==> src/rtl/song_player.sv <==
// -----------------------------------------------------------------------------
// song_player
//
// Plays a song stored in an external note memory. A start request latches the
// requested song number, then each note slot is fetched (one-cycle read
// strobe), loaded (memory data valid), sounded for its programmed number of
// cycles and followed by a silent gap. A zero duration marks the end of a song.
// The last slot (SONG_LEN-1) also ends the song. A one-cycle done pulse is
// emitted on completion.
//
// Parameters
//   SONG_LEN    number of note slots per song (locations 0..SONG_LEN-1)
//   GAP_CYCLES  silent cycles after every note, 0 = no gap
//
// Ports
//   clk           system clock, rising edge
//   rst           synchronous active-high reset
//   start         one-cycle request to play song_sel (only honoured in IDLE)
//   stop          level, aborts playback back to IDLE without a done pulse
//   pause         level, freezes note/gap timing while high
//   song_sel      requested song, 1..3 (0 is rejected)
//   mem_note      note value returned by the song memory
//   mem_duration  note duration in clk cycles returned by the song memory
//   isread        memory read strobe
//   songnum       song number driven to the memory
//   location      note slot address driven to the memory
//   note_out      currently sounding note
//   note_valid    high while note_out must sound
//   playing       high in every state except IDLE and DONE
//   done          one-cycle completion pulse
//
// Every output is a flop; all next-state values come from one combinational
// block so the registered outputs always agree with the registered state.
// -----------------------------------------------------------------------------
module song_player #(
   parameter int SONG_LEN   = 26,
   parameter int GAP_CYCLES = 5000000
) (
   input  logic        clk,
   input  logic        rst,
   input  logic        start,
   input  logic        stop,
   input  logic        pause,
   input  logic [1:0]  song_sel,
   input  logic [3:0]  mem_note,
   input  logic [25:0] mem_duration,
   output logic        isread,
   output logic [1:0]  songnum,
   output logic [4:0]  location,
   output logic [3:0]  note_out,
   output logic        note_valid,
   output logic        playing,
   output logic        done
);

   localparam logic [2:0] ST_IDLE  = 3'd0;
   localparam logic [2:0] ST_FETCH = 3'd1;
   localparam logic [2:0] ST_LOAD  = 3'd2;
   localparam logic [2:0] ST_PLAY  = 3'd3;
   localparam logic [2:0] ST_GAP   = 3'd4;
   localparam logic [2:0] ST_DONE  = 3'd5;

   localparam logic [4:0]  LAST_LOC = 5'(SONG_LEN - 1);
   localparam logic [25:0] GAP_LOAD = 26'(GAP_CYCLES);
   localparam bit          HAS_GAP  = (GAP_CYCLES != 0);

   logic [2:0]  state_reg,      state_next;
   logic        isread_reg,     isread_next;
   logic [1:0]  songnum_reg,    songnum_next;
   logic [4:0]  location_reg,   location_next;
   logic [3:0]  note_reg,       note_next;
   logic        note_valid_reg, note_valid_next;
   logic        playing_reg,    playing_next;
   logic        done_reg,       done_next;
   logic [25:0] dur_cnt_reg,    dur_cnt_next;
   logic [25:0] gap_cnt_reg,    gap_cnt_next;

   // Set by PLAY (no gap) or GAP when the current slot is finished.
   logic        advance;

   always_comb begin
      state_next      = state_reg;
      isread_next     = 1'b0;
      songnum_next    = songnum_reg;
      location_next   = location_reg;
      note_next       = note_reg;
      note_valid_next = 1'b0;
      done_next       = 1'b0;
      dur_cnt_next    = dur_cnt_reg;
      gap_cnt_next    = gap_cnt_reg;
      advance         = 1'b0;

      case (state_reg)
         ST_IDLE: begin
            if (start && (song_sel != 2'd0)) begin
               songnum_next  = song_sel;
               location_next = 5'd0;
               isread_next   = 1'b1;
               state_next    = ST_FETCH;
            end
         end

         // The memory registers its data at the end of this cycle.
         ST_FETCH: begin
            state_next = ST_LOAD;
         end

         ST_LOAD: begin
            note_next    = mem_note;
            dur_cnt_next = mem_duration;
            if (mem_duration == 26'd0) begin
               // zero duration is the end-of-song marker
               done_next  = 1'b1;
               state_next = ST_DONE;
            end else begin
               // the first PLAY cycle always sounds; pause only acts in PLAY
               note_valid_next = 1'b1;
               state_next      = ST_PLAY;
            end
         end

         // A cycle counts toward the note only when it actually sounded
         // (note_valid high). Because note_valid is a flop, pause silences the
         // note from the following cycle, and the count of sounding cycles is
         // always exactly the programmed duration.
         ST_PLAY: begin
            if (note_valid_reg) begin
               if (dur_cnt_reg <= 26'd1) begin
                  dur_cnt_next = 26'd0;
                  if (HAS_GAP) begin
                     gap_cnt_next = GAP_LOAD;
                     state_next   = ST_GAP;
                  end else begin
                     advance = 1'b1;
                  end
               end else begin
                  dur_cnt_next    = dur_cnt_reg - 26'd1;
                  note_valid_next = !pause;
               end
            end else begin
               note_valid_next = !pause;
            end
         end

         ST_GAP: begin
            if (!pause) begin
               if (gap_cnt_reg <= 26'd1) begin
                  gap_cnt_next = 26'd0;
                  advance      = 1'b1;
               end else begin
                  gap_cnt_next = gap_cnt_reg - 26'd1;
               end
            end
         end

         ST_DONE: begin
            state_next = ST_IDLE;
         end

         default: begin
            state_next = ST_IDLE;
         end
      endcase

      // Move to the next slot, or finish on the last one (no wrap).
      if (advance) begin
         if (location_reg == LAST_LOC) begin
            done_next  = 1'b1;
            state_next = ST_DONE;
         end else begin
            location_next = location_reg + 5'd1;
            isread_next   = 1'b1;
            state_next    = ST_FETCH;
         end
      end

      // Abort overrides everything else: back to IDLE with cleared outputs.
      if (stop && (state_reg != ST_IDLE)) begin
         state_next      = ST_IDLE;
         isread_next     = 1'b0;
         songnum_next    = 2'd0;
         location_next   = 5'd0;
         note_next       = 4'd0;
         note_valid_next = 1'b0;
         done_next       = 1'b0;
         dur_cnt_next    = 26'd0;
         gap_cnt_next    = 26'd0;
      end

      playing_next = (state_next != ST_IDLE) && (state_next != ST_DONE);
   end

   always_ff @(posedge clk) begin
      if (rst) begin
         state_reg      <= ST_IDLE;
         isread_reg     <= 1'b0;
         songnum_reg    <= 2'd0;
         location_reg   <= 5'd0;
         note_reg       <= 4'd0;
         note_valid_reg <= 1'b0;
         playing_reg    <= 1'b0;
         done_reg       <= 1'b0;
         dur_cnt_reg    <= 26'd0;
         gap_cnt_reg    <= 26'd0;
      end else begin
         state_reg      <= state_next;
         isread_reg     <= isread_next;
         songnum_reg    <= songnum_next;
         location_reg   <= location_next;
         note_reg       <= note_next;
         note_valid_reg <= note_valid_next;
         playing_reg    <= playing_next;
         done_reg       <= done_next;
         dur_cnt_reg    <= dur_cnt_next;
         gap_cnt_reg    <= gap_cnt_next;
      end
   end

   assign isread     = isread_reg;
   assign songnum    = songnum_reg;
   assign location   = location_reg;
   assign note_out   = note_reg;
   assign note_valid = note_valid_reg;
   assign playing    = playing_reg;
   assign done       = done_reg;

endmodule

==> config.mk <==
export PLATFORM = ihp-sg13g2
export DESIGN_NAME = song_player
export DESIGN_NICKNAME = d
export VERILOG_FILES = /design/src/rtl/song_player.sv
export SDC_FILE = /design/constraint.sdc
export NUM_CORES = 1
export LEC_CHECK = 0
export BUFFER_PORTS_ARGS = -buffer_cell sg13g2_buf_2
export CORE_MARGIN = 22
export CORE_UTILIZATION = 59
export CTS_CLUSTER_DIAMETER = 120
export DETAILED_ROUTE_END_ITERATION = 7
export PLACE_DENSITY = 0.82
export SETUP_SLACK_MARGIN = 0.4
export SLEW_MARGIN = 20
export SYNTH_ARGS = -nofsm -noshare
export SYNTH_HDL_FRONTEND = slang
export SYNTH_SLANG_ARGS = --single-unit
==> constraint.sdc <==
create_clock -name clk -period 1.5 [get_ports clk]
set_input_delay 0.225 -clock clk [delete_from_list [all_inputs] [get_ports clk]]
set_output_delay 0.225 -clock clk [all_outputs]
set_load 0.01 [all_outputs]
==> out/metrics.cfg, run 1 <==
[timing]
fmax_ghz=0.597
fanout_violations=1
fin_crit_ns=1.67
setup_viol=40
finalHoldViolations=0
finalMaxSlewViolations=0
max-slew-margin-rel=0.812
setup_ws_ns=-0.175
finClkSkew_ns=0.00527
worst_pin_slew_ns=0.472
fin_crit_sh=1.12
grt_setup_unrepaired=true

[floorplan]
tapCellCount=0
io_pins=52
core_area_um2=12500
die-area_um2=25000
die_y_um=158
die_x_um=158
initial_utilization=0.615
rows=29

[finish]
seqCellArea_um2=3460
drive_gt1_frac=0.270
nNetsFinal=819
area_growth_syn_to_layout_pct=40.4
layoutNonFillerInstCount=790
fin_area_um2=10800
multi_input_comb_area_um2=4200
n_antenna_cell=0
nFillCells=399
fin_util=0.864

[global_route]
grtUsageTotal=0.107
grt_pass1_vias=4611
antenna_found_initial=0
grt_pass1_wl_um=30000
grt_max_degree=17
grt_overflow=0

[route]
wl_metal2_um=10500
wl_metal4_um=3710
wirelength_um=23200
drc=0
routed_via_density=7.04
route.metal3.wl_um=8900
dr.first_iter.drc_count=669
ant_nets=0
wire_per_inst_um=29.4
vias=5559
drtPass1Iterations=4

[clock_tree]
htreeDepth=4
cts_num_sinks=70
cts_tree=built
clk_latency_ns=0.33
cts_inserted_buffers=17
postCtsHoldBufs=0
cts-root-buf=buf_4
path_clk_slew_ns=0.04
clockBufferDepth=2

[placement]
dp.cells=692
io_buffers=51
pre_cts_ws_ns=-0.0257
gp_congestion=0.533
hpwl_um=13600
placed_area_um2=9110

[power]
pwr_density_cell_nw_per_um2=489
total_power_mw=5.26
ir_worst_vdd_mv=11.8
p_leak_nw=202

[synthesis]
ys_seq_elements=70
yosys.area.top_type=dfrbpq_1
netlist_area_um2=7670
synth.distinct_cells=33
yosysTopAreaCellShare=0.447
netlist_instances=527
synth_warnings=1
synth_ff_type=dfrbpq_1
synth.area.top_cells=dfrbpq_1, a21oi_1, o21ai_1, nand2_1, nor3_1
ys_seq_area_frac=0.447
avgSynthCellArea_um2=14.6

[flow_run]
maxCapViolCount=0

[setup_path]
crit_path_end_kind=flip-flop
critPathArrivalTime_ns=1.86
worst_path_largest_cell_delay_ns=0.25
cp_data_required_time_ns=1.68
crit_path_top_delay_cell=and4_1
path_cells=nor3_1 > and4_1 > nand3_1 > a221oi_1 > buf_2 > nand3_1 > a221oi_1
crit_type=flip-flop to flip-flop
crit_fanout=4
crit_path_start_kind=flip-flop

[outcome]
violations=max-fanout violations, negative setup slack
outcome=finished, violations left

[min_path]
hold_class=primary input to flip-flop

layout make-up:
class / instances / share of cell area
Clock buffer: 17 / 0.0364
Timing Repair Buffer: 203 / 0.190
Multi-Input combinational cell: 401 / 0.390
Tie cell: 70 / 0.0472
Clock inverter: 10 / 0.00505
Inverter: 19 / 0.00960
Sequential cell: 70 / 0.321
final timing paths:
| kind | cells after the start | endpoint | slack (ns) | from |
|---|---|---|---|---|
| setup / recovery | 7 | gap_cnt_reg[24] | -0.17 | dur_cnt_reg[24] |
| hold / removal | 3 | note_out[1] | 0.06 | mem_note[1] |
| setup reg to reg | 7 | gap_cnt_reg[24] | -0.17 | dur_cnt_reg[24] |
| hold reg to reg | 2 | gap_cnt_reg[25] | 0.29 | gap_cnt_reg[25] |
report_power, final:
| group | internal (mW) | switching (mW) |
|---|---|---|
| sequential | 2.64 | 0.0467 |
| combinational | 0.462 | 0.720 |
| clock | 0.823 | 0.574 |
| total | 3.92 | 1.34 |
synthesized netlist by cell type, drive strengths merged (8+ instances only):
cell,n
a21o,11
a21oi,67
a221oi,10
a22oi,19
and2,8
buf,36
dfrbpq,70
inv,19
nand2,58
nand2b,13
nand3,15
nor2,43
nor2b,9
nor3,37
nor4,25
o21ai,52
placed cells by master, fill, tap and decap left out, drive strengths merged, types with 8 or more instances in the layout:
master	count
nor2b	9
tiehi	70
a21oi	67
a22oi	19
nand2	58
nand2b	13
inv	29
o21ai	52
and2	8
nand3	15
nor4	25
a221oi	10
a21o	11
buf	220
nor2	43
dfrbpq	70
nor3	37
critical path, delay by kind of cell, from the launching register on:
family,cells,cell delay [ns]
AO/OA/AOI/OAI,2,0.38
buffers and inverters,1,0.16
flip-flops,1,0.21
AND/OR/NAND/NOR,4,0.77
through the flow:
stage          hold slack, ns  TNS, ns
4_1_cts                0.0552        0
5_1_grt                0.0326    -4.73
2_1_floorplan           0.253        0
3_3_place_gp            0.271        0
3_5_place_dp            0.271   -0.122
6_report               0.0627    -2.89
what timing repair did:
action	CTS	global route
resized for setup	61	56
setup endpoints to repair	68	70
pin swaps	35	86
setup buffers	28	43
cell families (layout without fill, tap and decap cells):
logic type	count (synthesis)	after routing	share of synthesized area
AOI/OAI and AO/OA	159	159	0.205
other	1	70	0.000946
buffers and inverters	55	249	0.0511
muxes	1	1	0.00237
xor gates and xnor gates	3	3	0.00568
and+or+nand+nor	238	238	0.288
DFF	70	70	0.447
routing by layer:
| metal | up-vias | part of all wire | track usage |
|---|---|---|---|
| Metal1 | 2397 | - | - |
| Metal3 | 583 | 0.38 | 0.152 |
| Metal2 | 2559 | 0.45 | 0.281 |
| Metal5 | - | 0.0053 | 0 |
| Metal4 | 20 | 0.16 | 0.0103 |
Power figures use the tool's default switching activity.
==> inputs of run 2 (changes only) <==
--- a/config.mk
+++ b/config.mk
@@ -11,6 +11,7 @@
 export CTS_CLUSTER_DIAMETER = 120
 export DETAILED_ROUTE_END_ITERATION = 7
 export PLACE_DENSITY = 0.82
+export RECOVER_POWER = 100
 export SETUP_SLACK_MARGIN = 0.4
 export SLEW_MARGIN = 20
 export SYNTH_ARGS = -nofsm -noshare
==> out/metrics.cfg, run 2 (synthesized netlist as in run 1, its figures left out) <==
[clock_tree]
clockBufferDepth=2
clk_latency_ns=0.33
cts_tree=built
path_clk_slew_ns=0.04
htreeDepth=4
cts-root-buf=buf_4
cts_num_sinks=70
cts_inserted_buffers=17

[timing]
fin_tns_setup_ns=-2.70
setup_ws_ns=-0.163
fmax_ghz=0.601
fin_crit_ns=1.66
finClkSkew_ns=0.00511
setup_viol=40
finalHoldViolations=0
whs_ns=0.0615
fanout_violations=1
fin_crit_sh=1.11
grt_setup_unrepaired=true
finalMaxSlewViolations=0
worst_pin_slew_ns=0.471
max-slew-margin-rel=0.812

[finish]
layoutNonFillerInstCount=790
layout.cells.most_common=buf_1
area_growth_syn_to_layout_pct=40.0
n_antenna_cell=0
final_cell_mix=buf_1, tiehi, buf_2, dfrbpq_1, o21ai_1
drive_gt1_frac=0.249
nNetsFinal=819
fin_util=0.861

[setup_path]
critPathArrivalTime_ns=1.85
cp_data_required_time_ns=1.69
crit_path_start_kind=flip-flop
crit_path_end_kind=flip-flop
crit_fanout=4
r2r_cells=7
crit_type=flip-flop to flip-flop

[floorplan]
rows=29
die_y_um=158
initial_utilization=0.615
io_pins=52
die_x_um=158
die-area_um2=25000
tapCellCount=0
core_area_um2=12500

[power]
pwr_density_cell_nw_per_um2=489
p_leak_nw=201
ir_worst_vdd_mv=11.8

[global_route]
grt_max_degree=17
grtUsageTotal=0.107
grt_pass1_vias=4611
antenna_found_initial=0
grt_pass1_wl_um=30000
grt_overflow=0

[route]
drc=0
vias=5550
ant_nets=0
dr.first_iter.drc_count=744
wire_per_inst_um=29.4
drtPass1Iterations=5
wirelength_um=23200
routed_via_density=7.03

[flow_run]
maxCapViolCount=0

[placement]
dp.cells=692
pre_cts_ws_ns=-0.0257
io_buffers=51
hpwl_um=13600
gp_congestion=0.533

[outcome]
outcome=finished, violations left
violations=max-fanout violations, negative setup slack

[min_path]
hold_depth=3
hold_class=primary input to flip-flop

-- run 2: cell count changes in the layout (fill, tap and decap cells not counted) --
cell,delta
buf_1,+15
buf_2,-15
nand2_1,+1
nand2_2,-1
-- run 2: timing repair --
item / CTS / global route
pin swaps: 35 / 86
hold buffers: 0 / 0
setup buffers: 28 / 43
endpoints found under the setup margin: 68 / 70
resized for setup: 61 / 56
-- run 2: final timing paths --
check	start	end	slack, ns
setup / recovery	dur_cnt_reg[24]	gap_cnt_reg[24]	-0.16
hold / removal	mem_note[1]	note_out[1]	0.06
setup reg to reg	dur_cnt_reg[24]	gap_cnt_reg[24]	-0.16
hold reg to reg	gap_cnt_reg[25]	gap_cnt_reg[25]	0.29
-- run 2: where the power goes --
group / internal [mW] / switching, mW / total (mW)
combinational: 0.457 / 0.720 / 1.18
clock: 0.823 / 0.570 / 1.39
sequential: 2.64 / 0.0470 / 2.68
total: 3.92 / 1.34 / 5.26
-- run 2: critical path, stage by stage (launching register included) --
cell and delay, ns:
dfrbpq_1 0.21, nor3_1 0.23, and4_1 0.25, nand3_1 0.15
a221oi_1 0.20, buf_2 0.17, nand3_1 0.14, a221oi_1 0.17
-- run 2: metrics by stage --
step	power, mW	cell area, µm²
floorplan	3.25	8400
global placement	3.47	9110
detailed placement	3.50	9110
CTS	4.96	10100
global route	5.41	10700
finish	5.26	10700
-- run 2: layout make-up --
class | instances | area, µm²
Sequential cell | 70 | 3460
Timing Repair Buffer | 203 | 2020
Inverter | 19 | 103
Clock buffer | 17 | 392
Clock inverter | 10 | 54.4
Fill cell | 408 | 1730
Multi-Input combinational cell | 401 | 4200
Tie cell | 70 | 508
-- run 2: per-layer routing --
| metal | GRT usage | routed length, µm |
|---|---|---|
| Metal5 | 0 | 119 |
| Metal4 | 0.0103 | 3590 |
| Metal3 | 0.152 | 8970 |
| Metal2 | 0.281 | 10500 |
